==> src/rtl/reg_write_arbiter.sv <==
// Write-port arbiter for the 8-bit register bank: one winner per cycle, registered grant/select/enable/data.
// Define REG_ARB_ROUND_ROBIN_EN for round-robin arbitration; otherwise requester 0 has fixed highest priority.
module reg_write_arbiter #(
  parameter int NREQ   = 4,
  parameter int DATA_W = 8,
  parameter int AW     = 3,
  parameter int NREG   = 8
) (
  input  logic                     clk,
  input  logic                     rst,
  input  logic [NREQ-1:0]          req,
  input  logic [NREQ*AW-1:0]       addr,
  input  logic [NREQ*DATA_W-1:0]   data,
  output logic [NREQ-1:0]          gnt,
  output logic [NREG-1:0]          chosen,
  output logic                     w_en,
  output logic [DATA_W-1:0]        w_data,
  output logic                     err
);

  logic [NREQ-1:0]   elig;
  logic              found;
  logic [1:0]        win;
  logic [AW-1:0]     win_addr;
  logic [DATA_W-1:0] win_data;
  logic              in_range;
  logic [NREQ-1:0]   gnt_nxt;
  logic [NREG-1:0]   chosen_nxt;

`ifdef REG_ARB_ROUND_ROBIN_EN
  logic [1:0] ptr;
  logic [1:0] idx;
`endif

  // Winner selection; a requester whose grant is showing is excluded so a held request is not granted twice
  always_comb begin
    elig  = req & ~gnt;
    found = 1'b0;
    win   = 2'd0;
`ifdef REG_ARB_ROUND_ROBIN_EN
    idx   = ptr;
    for (int k = 0; k < NREQ; k++) begin
      idx = ptr + 2'(k);
      if (!found && elig[idx]) begin
        found = 1'b1;
        win   = idx;
      end else begin
        found = found;
      end
    end
`else
    for (int k = NREQ - 1; k >= 0; k--) begin
      if (elig[k]) begin
        found = 1'b1;
        win   = 2'(k);
      end else begin
        found = found;
      end
    end
`endif
  end

  // Route the winner's address and data, and decode the one-hot register select
  always_comb begin
    win_addr = {AW{1'b0}};
    win_data = {DATA_W{1'b0}};
    for (int i = 0; i < NREQ; i++) begin
      if (win == 2'(i)) begin
        win_addr = addr[i*AW +: AW];
        win_data = data[i*DATA_W +: DATA_W];
      end else begin
        win_addr = win_addr;
      end
    end
    in_range = int'(win_addr) < NREG;
    if (found) begin
      gnt_nxt = {{(NREQ-1){1'b0}}, 1'b1} << win;
    end else begin
      gnt_nxt = {NREQ{1'b0}};
    end
    for (int j = 0; j < NREG; j++) begin
      chosen_nxt[j] = found && in_range && (win_addr == AW'(j));
    end
  end

  // Output register stage; an out-of-range address still takes the grant but the write is dropped
  always_ff @(posedge clk) begin
    if (rst) begin
      gnt    <= {NREQ{1'b0}};
      chosen <= {NREG{1'b0}};
      w_en   <= 1'b0;
      w_data <= {DATA_W{1'b0}};
      err    <= 1'b0;
`ifdef REG_ARB_ROUND_ROBIN_EN
      ptr    <= 2'd0;
`endif
    end else begin
      gnt    <= gnt_nxt;
      chosen <= chosen_nxt;
      w_en   <= found && in_range;
      err    <= found && !in_range;
      if (found) begin
        w_data <= win_data;
`ifdef REG_ARB_ROUND_ROBIN_EN
        ptr    <= win + 2'd1;
`endif
      end else begin
        w_data <= w_data;
      end
    end
  end

endmodule

==> config.mk <==
export PLATFORM = ihp-sg13g2
export DESIGN_NAME = reg_write_arbiter
export DESIGN_NICKNAME = d
export VERILOG_FILES = /design/src/rtl/reg_write_arbiter.sv
export SDC_FILE = /design/constraint.sdc
export NUM_CORES = 1
export LEC_CHECK = 0
export ABC_AREA = 1
export ABC_CLOCK_PERIOD_IN_PS = 1000
export BUFFER_PORTS_ARGS = -buffer_cell sg13g2_buf_2
export CAP_MARGIN = 0
export CORE_UTILIZATION = 30
export CTS_CLUSTER_SIZE = 4
export DETAILED_ROUTE_END_ITERATION = 8
export PLACE_DENSITY_LB_ADDON = 0.15
export REMOVE_ABC_BUFFERS = 1
export SETUP_SLACK_MARGIN = 0.1
export SYNTH_ARGS = -nofsm -noshare
export SYNTH_HDL_FRONTEND = slang
export SYNTH_SLANG_ARGS = --single-unit
==> constraint.sdc <==
create_clock -name clk -period 1 [get_ports clk]
set_input_delay 0.15 -clock clk [delete_from_list [all_inputs] [get_ports clk]]
set_output_delay 0.15 -clock clk [all_outputs]
set_load 0.02 [all_outputs]
==> metrics, run 1 <==
clock tree sinks 21; worst slew slack as a fraction of its limit ~92%; number of well taps 0; Ant. Diodes 0; final core area utilization ~50%; Initial Utilization 31.2%; ordered cell list for the critical path nor2_2, buf_1, buf_2, inv_2, nand2_2, nand3_1, buf_1, a21oi_1, nor2b_2; via/cell ratio approximately 4.7; worst vdd ir between 0.006 and 0.007 V; Final Total Pwr 0.00209 W; post-DR wirelength/cell roughly 21 um; DPL Wire Length 4860 um; register area share after synthesis 46.7%; failing checks setup timing; netlist area before placement ~2200 um^2; flip-flop and latch count after synthesis 21; Worst Setup End Kind flop; post-CTS clock slew at the launch and capture registers of the worst setup and hold paths 0.04 ns; mean cell area of the mapped netlist 13.9 um^2; worst stage delay on the critical path 0.19 ns; Die Height ~120 um; total global routing overflow 0; Hold-fix buffers, CTS 0; TritonCTS clock tree done; fraction of layout instances using a drive strength above 1 roughly half; global-route wire length before repair about 9300 um; area inside the core boundary approximately 7000 um^2; # IOs slightly above 70; number of standard cells after synthesis approximately 160; RD Place Congestion 0.551; Metal2 Usage GRT around 16%; critical path data arrival time about 1.1 ns; drt first pass iters 4; Worst Reg-to-Reg Cells 9; cell type of the slowest stage on the worst timing path sg13g2_dfrbpq_2; setup repair after global routing missed its margin true; power density cells between 500 and 600 nW/um^2; most frequent cell after synthesis sg13g2_nand2_1; maximum level of the CTS H-tree 2; launch point of the critical path gnt[0]$_SDFF_PP0_; flop-to-flop setup slack -0.02 ns; cell types occupying the most area after synthesis sg13g2_dfrbpq_1 47%, sg13g2_nand2_1 9.2%, sg13g2_nor2b_1 6.2%, sg13g2_nand3_1 5.8%, sg13g2_a21oi_1 5.4%; die span in x 121 um; endpoint of the most critical setup path chosen[7]$_SDFF_PP0_; insertion delay to the later sink of the worst-skew pair approximately 0.19 ns; top-area cell type share of the netlist area between 40% and 50%; run status finished with violations; highest-utilization routing layer at the global route stage Metal2; number of global-route vias before repair 1453; biggest fanout along the worst timing path 4; Tot GR Track Use under 10%; Synth cell types 20; Metal4 usage less than 1%; cell leakage power 237 nW; count of final setup violators 11; worst flop-to-flop path endpoint chosen[7]$_SDFF_PP0_; Critical Path Most Common Cell sg13g2_buf_1; pins over their fanout limit 0; DRT iter0 DRCs 85; crit path time final roughly 1.0 ns; Max-cap violations 0; post-placement worst setup slack -0.0486 ns; CTS Root Cell sg13g2_buf_4; worst clock skew ~0.0073 ns; number of fillers in the final layout approximately 460; post-layout worst setup margin -0.0214 ns; type of the most critical hold path input pin to flop; largest area contributor in the synthesized netlist sg13g2_dfrbpq_1; Worst Setup Start Kind flop; Synth Flop Type sg13g2_dfrbpq_1; total detailed-routing wirelength 6010 um; synthesis-to-finish area growth 60.4%; initial antenna violation count 0; fmax slightly below 1000 MHz; Nets roughly 330; GRT Metal3 Usage around 8.6%; vias after detailed routing approximately 1300; maximum number of pins on one net before global-route repair 9; CP Class flop to flop; synth warn 1; count of unresolved DRC violations after routing 0; CP required approximately 1.1 ns; hold_ws 0.131 ns; post-route fraction of the period consumed by the critical path 102%; Worst-Margin Slew slightly below 0.2 ns; reg-to-reg startpoint gnt[0]$_SDFF_PP0_; final number of hold-violating endpoints 0; number of pins exceeding their max-slew limit in the final report 0; site row count 22; input/output buffers 70; Synth top cells by count 28 x sg13g2_nand2_1, 21 x sg13g2_dfrbpq_1, 16 x sg13g2_nor2_1; total die area approximately 15000 um^2; TritonCTS buffer count 5; remaining antenna violation count 0; number of buffers on the longest clock path 2
==> how the worst min path moves through the flow <==
stage / from / end / slack, ns / cells past startpoint
6_report: data[0] / w_data[0]$_SDFFE_PP0P_ / 0.13 / 3
5_1_grt: data[0] / w_data[0]$_SDFFE_PP0P_ / 0.12 / 3
4_1_cts: data[4] / w_data[4]$_SDFFE_PP0P_ / 0.12 / 3
3_5_place_dp: w_data[7]$_SDFFE_PP0P_ / w_data[7]$_SDFFE_PP0P_ / 0.33 / 2
3_3_place_gp: w_data[4]$_SDFFE_PP0P_ / w_data[4]$_SDFFE_PP0P_ / 0.33 / 2
2_1_floorplan: rst / gnt[0]$_SDFF_PP0_ / 0.21 / 1
==> cells in the final DEF (no fill, tap or decap), types with 6 or more instances in the layout <==
cell / instances
sg13g2_nor2b_1: 13
sg13g2_buf_1: 18
sg13g2_nand3_1: 14
sg13g2_o21ai_1: 8
sg13g2_inv_1: 12
sg13g2_nand2_1: 16
sg13g2_nand2_2: 18
sg13g2_inv_2: 7
sg13g2_a21oi_2: 9
sg13g2_dfrbpq_1: 19
sg13g2_buf_2: 75
sg13g2_buf_8: 6
sg13g2_tiehi: 21
sg13g2_nor2_1: 9
sg13g2_nor2_2: 15
==> area by class of cell <==
type                    count  area (um^2)  area share (%)
multi-input cells         116         1180            33.3
inverters                  18          122            3.44
tie cells                  22          160            4.52
flip-flops and latches     21         1030            29.2
clock inverters             3         16.3           0.462
repair buffers             99          953            27.0
clock buffers               5         72.6            2.05
==> report_power, final <==
group | switching [W] | total (W) | internal [W]
clock network | 0.000196 | 0.000389 | 0.000193
logic | 0.000248 | 0.000474 | 0.000226
registers | 0.0000156 | 0.00122 | 0.00121
==> logic make-up (layout without fill, tap and decap cells) <==
kind of cell	after synthesis	in the layout	synth area share [%]
AND/OR/NAND/NOR	94	94	36.9
AO/OA/AOI/OAI	22	22	9.31
flip-flops	21	21	46.7
buffers and inverters	20	125	6.43
other	2	22	0.659
==> stage by stage <==
| step | area [um^2] | std cells | TNS (ns) |
|---|---|---|---|
| floorplan | 2320 | 177 | -0.0961 |
| global placement | 3140 | 265 | -0.262 |
| detailed placement | 3140 | 265 | -0.367 |
| CTS | 3440 | 280 | -0.0000155 |
| global route | 3530 | 284 | -1.28 |
| finish | 3530 | 284 | -0.0949 |
==> routing by layer <==
layer / routed length, um / share of wire (%)
Metal2: 3560 / 59
Metal3: 2350 / 39
Metal4: 92 / 1.5
Metal5: 0 / 0
==> worst max-delay path, delay by kind of cell (launching register included) <==
family	cells	cell delay [ns]
and+or+nand+nor	4	0.37
buffers and inverters	4	0.28
AOI/OAI and AO/OA	1	0.06
DFF	1	0.19
==> repair_timing <==
| action | CTS | global route |
|---|---|---|
| endpoints found under the setup margin | 16 | 19 |
| pin swaps | 14 | 17 |
| setup buffers | 7 | 4 |
| gates resized for setup | 32 | 16 |
==> flip-flops by register name, indices dropped and copies added, names as in the netlist <==
register  count
chosen        8
gnt           4
w_data        8
w_en          1
Note: power is estimated with default switching activity, not from simulation.
==> run 2, diff against run 1 <==
--- a/config.mk
+++ b/config.mk
@@ -9,7 +9,7 @@
 export ABC_CLOCK_PERIOD_IN_PS = 1000
 export BUFFER_PORTS_ARGS = -buffer_cell sg13g2_buf_2
 export CAP_MARGIN = 0
-export CORE_UTILIZATION = 30
+export CORE_UTILIZATION = 45
 export CTS_CLUSTER_SIZE = 4
 export DETAILED_ROUTE_END_ITERATION = 8
 export PLACE_DENSITY_LB_ADDON = 0.15
==> metrics, run 2 (synthesized netlist as in run 1, its figures left out) <==
run status finished with violations; failing checks setup timing; fraction of layout instances using a drive strength above 1 46.8%; total global routing overflow 0; pins over their fanout limit 0; number of instances on the worst hold path 3; Cells after DPL around 260; flop-to-flop setup slack -0.02 ns; drt first pass iters 4; DRT iter0 DRCs 67; Critical Path Most Common Cell sg13g2_nor2_2; Ant. Diodes 0; Nets between 300 and 400; CTS Root Cell sg13g2_buf_4; total routed wire length on the Metal2 layer between 3000 and 4000 um; CP Class flop to flop; Final Total Pwr 0.00205 W; initial antenna violation count 0; post-CTS clock slew at the launch and capture registers of the worst setup and hold paths 0.05 ns; worst stage delay on the critical path 0.19 ns; total die area between 10000 and 15000 um^2; # IOs 72; Initial Utilization 46.5%; Hold-fix buffers, CTS 0; highest-count cells in the layout ignoring fill and taps 76 x sg13g2_buf_2, 21 x sg13g2_tiehi, 20 x sg13g2_nand2_1, 20 x sg13g2_buf_1, 19 x sg13g2_dfrbpq_1; die span in x ~100 um; crit path time final between 1 and 1.5 ns; Worst Setup End Kind flop; Max-cap violations 0; critical path data arrival time ~1.1 ns; non-filler instance count after layout between 200 and 300; setup repair after global routing missed its margin true; type of the most critical hold path input pin to flop; worst vdd ir between 0.004 and 0.005 V; site row count 18; vias after detailed routing 1312; worst hold path startpoint data[1]; Metal3 wire length ~2400 um; clock tree sinks 21; number of global-route vias before repair about 1400; setup TNS -0.0880 ns; TritonCTS clock tree done; post-placement worst setup slack -0.0320 ns; Worst Reg-to-Reg Cells 11; post-DR wirelength/cell a little over 20 um; worst clock skew 0.00706 ns; maximum level of the CTS H-tree 2; Worst-Margin Slew around 0.14 ns; count of unresolved DRC violations after routing 0; end point of the worst hold path w_data[1]$_SDFFE_PP0P_; synthesis-to-finish area growth 55.6%; post-route fraction of the period consumed by the critical path 102%; number of pins exceeding their max-slew limit in the final report 0; leading cell type in the layout, fill and taps excluded sg13g2_buf_2; cell leakage power 101 nW; via/cell ratio roughly 4.6; fmax around 1000 MHz; number of buffers on the longest clock path 2; DPL Wire Length around 4500 um; CP required approximately 1.1 ns; ordered cell list for the critical path nor2_2, nor2_2, buf_2, nand3_1, nand2_1, nor2_2, nand2_2, buf_1, inv_2, nand2_2, nor2_1; number of well taps 0; area inside the core boundary between 4000 and 5000 um^2; post-layout worst setup margin -0.0174 ns; Tot GR Track Use ~7.5%; TritonCTS buffer count 5; power density cells 598 nW/um^2; reg-to-reg startpoint gnt[1]$_SDFF_PP0_; highest routed layer Metal4; global-route wire length before repair approximately 8800 um; Die Height 105 um; worst flop-to-flop path endpoint chosen[0]$_SDFF_PP0_; kind of cell with the highest combined delay on the critical path simple AND/OR/NAND/NOR gates; total detailed-routing wirelength 5720 um; Worst Setup Start Kind flop; insertion delay to the later sink of the worst-skew pair approximately 0.19 ns; worst slew slack as a fraction of its limit between 90% and 100%; count of final setup violators 8; RD Place Congestion 0.577; cell type of the slowest stage on the worst timing path sg13g2_dfrbpq_1; maximum number of pins on one net before global-route repair 9; remaining antenna violation count 0; total length of routed Metal4 wires 124 um; final number of hold-violating endpoints 0; input/output buffers 70; buffers and inverters on the worst path 3; biggest fanout along the worst timing path 5; registers with the most flip-flops chosen: 8 flops, w_data: 8 flops, gnt: 4 flops
[run 2: what timing repair did]
item / 4_1_cts / 5_1_grt
hold endpoints to repair: 0 / 0
gates cloned: 0 / 0
endpoints found under the setup margin: 16 / 17
gates resized for setup: 22 / 11
pin swaps: 8 / 17
setup buffers: 3 / 9
[run 2: worst register-to-register path: stages, from the launching register on]
cell             delay (ns)
sg13g2_dfrbpq_1        0.19
sg13g2_nor2_2          0.08
sg13g2_nor2_2          0.07
sg13g2_buf_2           0.09
sg13g2_nand3_1         0.04
sg13g2_nand2_1         0.07
sg13g2_nor2_2          0.06
sg13g2_nand2_2         0.06
sg13g2_buf_1           0.08
sg13g2_inv_2           0.04
sg13g2_nand2_2         0.05
sg13g2_nor2_1          0.05
[run 2: worst max-delay path by stage]
| stage | to | cells past startpoint | start | slack (ns) |
|---|---|---|---|---|
| 6_report | chosen[0]$_SDFF_PP0_ | 11 | gnt[1]$_SDFF_PP0_ | -0.02 |
| 3_3_place_gp | chosen[3]$_SDFF_PP0_ | 11 | req[0] | -0.02 |
| 5_1_grt | chosen[2]$_SDFF_PP0_ | 8 | gnt[1]$_SDFF_PP0_ | -0.13 |
| 4_1_cts | chosen[2]$_SDFF_PP0_ | 8 | gnt[1]$_SDFF_PP0_ | 0.02 |
| 2_1_floorplan | w_data[0]$_SDFFE_PP0P_ | 7 | gnt[0]$_SDFF_PP0_ | -0.01 |
| 3_5_place_dp | chosen[4]$_SDFF_PP0_ | 10 | req[0] | -0.03 |
[run 2: power by group]
group	internal (W)	total (W)	switching, W
Sequential	0.00121	0.00122	0.0000159
Combinational	0.000203	0.000433	0.000230
Clock	0.000193	0.000391	0.000198
Total	0.00160	0.00205	0.000443
[run 2: area by class of cell]
type / instances / area [um^2]
Fill cell: 256 / 1310
Multi-Input combinational cell: 116 / 1120
Sequential cell: 21 / 1030
Timing Repair Buffer: 99 / 896
Tie cell: 22 / 160
Inverter: 18 / 127
Clock buffer: 5 / 72.6
Clock inverter: 3 / 16.3
[run 2: layer usage]
metal / vias up / GRT usage [%]
Metal5: - / 0
Metal4: 0 / 0
Metal3: 21 / 11.2
Metal2: 543 / 20.0
Metal1: 748 / -
[run 2: stage by stage]
stage	util, %	hold WS, ns	area [um^2]
global route	72.4	0.115	3430
floorplan	-	0.206	2320
detailed placement	65.7	0.326	3110
CTS	69.9	0.120	3310
global placement	65.7	0.325	3110
finish	72.4	0.127	3430
==> run 3, diff against run 2 <==
--- a/config.mk
+++ b/config.mk
@@ -14,7 +14,6 @@
 export DETAILED_ROUTE_END_ITERATION = 8
 export PLACE_DENSITY_LB_ADDON = 0.15
 export REMOVE_ABC_BUFFERS = 1
-export SETUP_SLACK_MARGIN = 0.1
 export SYNTH_ARGS = -nofsm -noshare
 export SYNTH_HDL_FRONTEND = slang
 export SYNTH_SLANG_ARGS = --single-unit
==> metrics, run 3 (synthesized netlist as in run 1, its figures left out) <==
biggest fanout along the worst timing path 8; number of buffers on the longest clock path 2; post-CTS clock slew at the launch and capture registers of the worst setup and hold paths about 0.050 ns; Hold-fix buffers, CTS 0; area taken by multi-input logic gates around 1100 um^2; number of pins exceeding their max-slew limit in the final report 0; Nets between 300 and 400; internal power approximately 0.0016 W; WP depth 9; via/cell ratio between 4 and 5; logic gate share of total power approximately a fifth; worst vdd ir ~0.0042 V; site row count 18; Initial Utilization 46.5%; final cell area excluding filler cells between 3000 and 4000 um^2; Die Height between 100 and 150 um; number of fillers in the final layout 260; pins over their fanout limit 0; Max-cap violations 0; RD Place Congestion around 0.58; run status finished with violations; DPL Wire Length ~4500 um; CP required 1.07 ns; number of instances on the worst hold path 3; leading cell type in the layout, fill and taps excluded sg13g2_buf_2; kind of cell with the highest combined delay on the critical path simple AND/OR/NAND/NOR gates; buffers and inverters on the worst path 4; setup TNS -0.0853 ns; maximum number of pins on one net before global-route repair 9; post-layout worst setup margin -0.0337 ns; crit path time final ~1.0 ns; TritonCTS clock tree done; setup repair after global routing missed its margin true; CP Class flop to flop; cell type of the slowest stage on the worst timing path sg13g2_dfrbpq_2; remaining antenna violation count 0; die span in x 105 um; switching part of the total power between 20% and 30%; total die area between 10000 and 15000 um^2; registers with the most flip-flops chosen: 8 flops, w_data: 8 flops, gnt: 4 flops; Ant. Diodes 0; initial antenna violation count 0; Tot GR Track Use ~7.3%; TritonCTS buffer count 5; worst clock skew 0.00636 ns; synthesis-to-finish area growth 52.3%; final number of hold-violating endpoints 0; ordered cell list for the critical path nor2_2, nor2_2, buf_1, inv_2, nor2_2, buf_8, buf_1, nor4_2, a21oi_1; count of final setup violators 6; worst slew slack as a fraction of its limit 94.6%; global-route wire length before repair 8510 um; DRT iter0 DRCs 68; total global routing overflow 0; vias after detailed routing around 1300; number of global-route vias before repair ~1400; drt first pass iters 4; fraction of layout instances using a drive strength above 1 around 43%; critical path data arrival time 1.11 ns; Critical Path Most Common Cell sg13g2_nor2_2; Worst Setup Start Kind flop; CTS Root Cell sg13g2_buf_4; type of the most critical hold path input pin to flop; # IOs 72; insertion delay to the later sink of the worst-skew pair between 0.15 and 0.2 ns; switching power between 0.0004 and 0.0005 W; worst stage delay on the critical path between 0.15 and 0.2 ns; placed standard-cell area approximately 3100 um^2; area inside the core boundary 4740 um^2; highest-count cells in the layout ignoring fill and taps 75 x sg13g2_buf_2, 22 x sg13g2_nand2_1, 21 x sg13g2_tiehi; cell leakage power about 100 nW; Worst Setup End Kind flop; portion of total power attributed to the clock network about a fifth; clock tree sinks 21; input/output buffers 70; power density cells ~600 nW/um^2; failing checks setup timing; maximum level of the CTS H-tree 2; Worst-Margin Slew ~0.13 ns; total detailed-routing wirelength between 5000 and 6000 um; Worst Reg-to-Reg Cells 9; Sequential cell area between 1000 and 1500 um^2; post-route fraction of the period consumed by the critical path 103%; post-DR wirelength/cell ~20 um; part of the power in registers between 60 and 70%; count of unresolved DRC violations after routing 0; number of well taps 0; fmax approximately 970 MHz
## run 3: final cells by class
class	instances	share of cell area, %
flip-flops and latches	21	30.7
clock buffers	5	2.16
clock inverters	3	0.487
multi-input cells	116	32.5
tie cells	22	4.76
repair buffers	95	25.8
inverters	18	3.57
## run 3: per-layer routing
metal / track usage (%) / vias to the layer above / part of all wire (%) / wire length (um)
Metal5: 0 / - / 0 / 0
Metal4: 0 / 0 / 2.9 / 162
Metal3: 11.2 / 27 / 42 / 2380
Metal2: 18.9 / 515 / 55 / 3070
Metal1: - / 740 / - / -
## run 3: power by group through the flow
stage	sequential (W)	combinational [W]	clock, W
3_5_place_dp	0.00124	0.000377	0
6_report	0.00122	0.000415	0.000391
4_1_cts	0.00122	0.000381	0.000403
5_1_grt	0.00123	0.000459	0.000442
3_3_place_gp	0.00124	0.000376	0
2_1_floorplan	0.00127	0.000167	0
## run 3: tightest hold or removal path: cells and delay by family
family,cells,cell delay (ns)
buffers and inverters,1,0.06
AO/OA/AOI/OAI,1,0.05
AND/OR/NAND/NOR,1,0.03
## run 3: metrics by stage
step                      hold WS (ns)  setup slack (ns)  instances  utilization [%]  power, W
after floorplan                  0.206           -0.0125        177                -   0.00144
after global placement           0.325           -0.0194        264             65.7   0.00161
after detailed placement         0.326           -0.0320        264             65.7   0.00161
after CTS                        0.120           0.00130        272             67.8   0.00201
after global routing             0.115            -0.138        280             70.8   0.00213
final                            0.127           -0.0337        280             70.8   0.00203
## run 3: repair_timing
action / in CTS / in global routing
setup buffers: 0 / 9
resized for setup: 2 / 18
cloned: 0 / 0
setup endpoints to repair: 3 / 16
pin swaps: 3 / 16
## run 3: final timing paths
path / slack (ns) / endpoint / startpoint
setup / recovery: -0.03 / w_data[0]$_SDFFE_PP0P_ / gnt[0]$_SDFF_PP0_
hold / removal: 0.13 / w_data[1]$_SDFFE_PP0P_ / data[1]
setup reg to reg: -0.03 / w_data[0]$_SDFFE_PP0P_ / gnt[0]$_SDFF_PP0_
hold reg to reg: 0.33 / w_data[0]$_SDFFE_PP0P_ / w_data[0]$_SDFFE_PP0P_
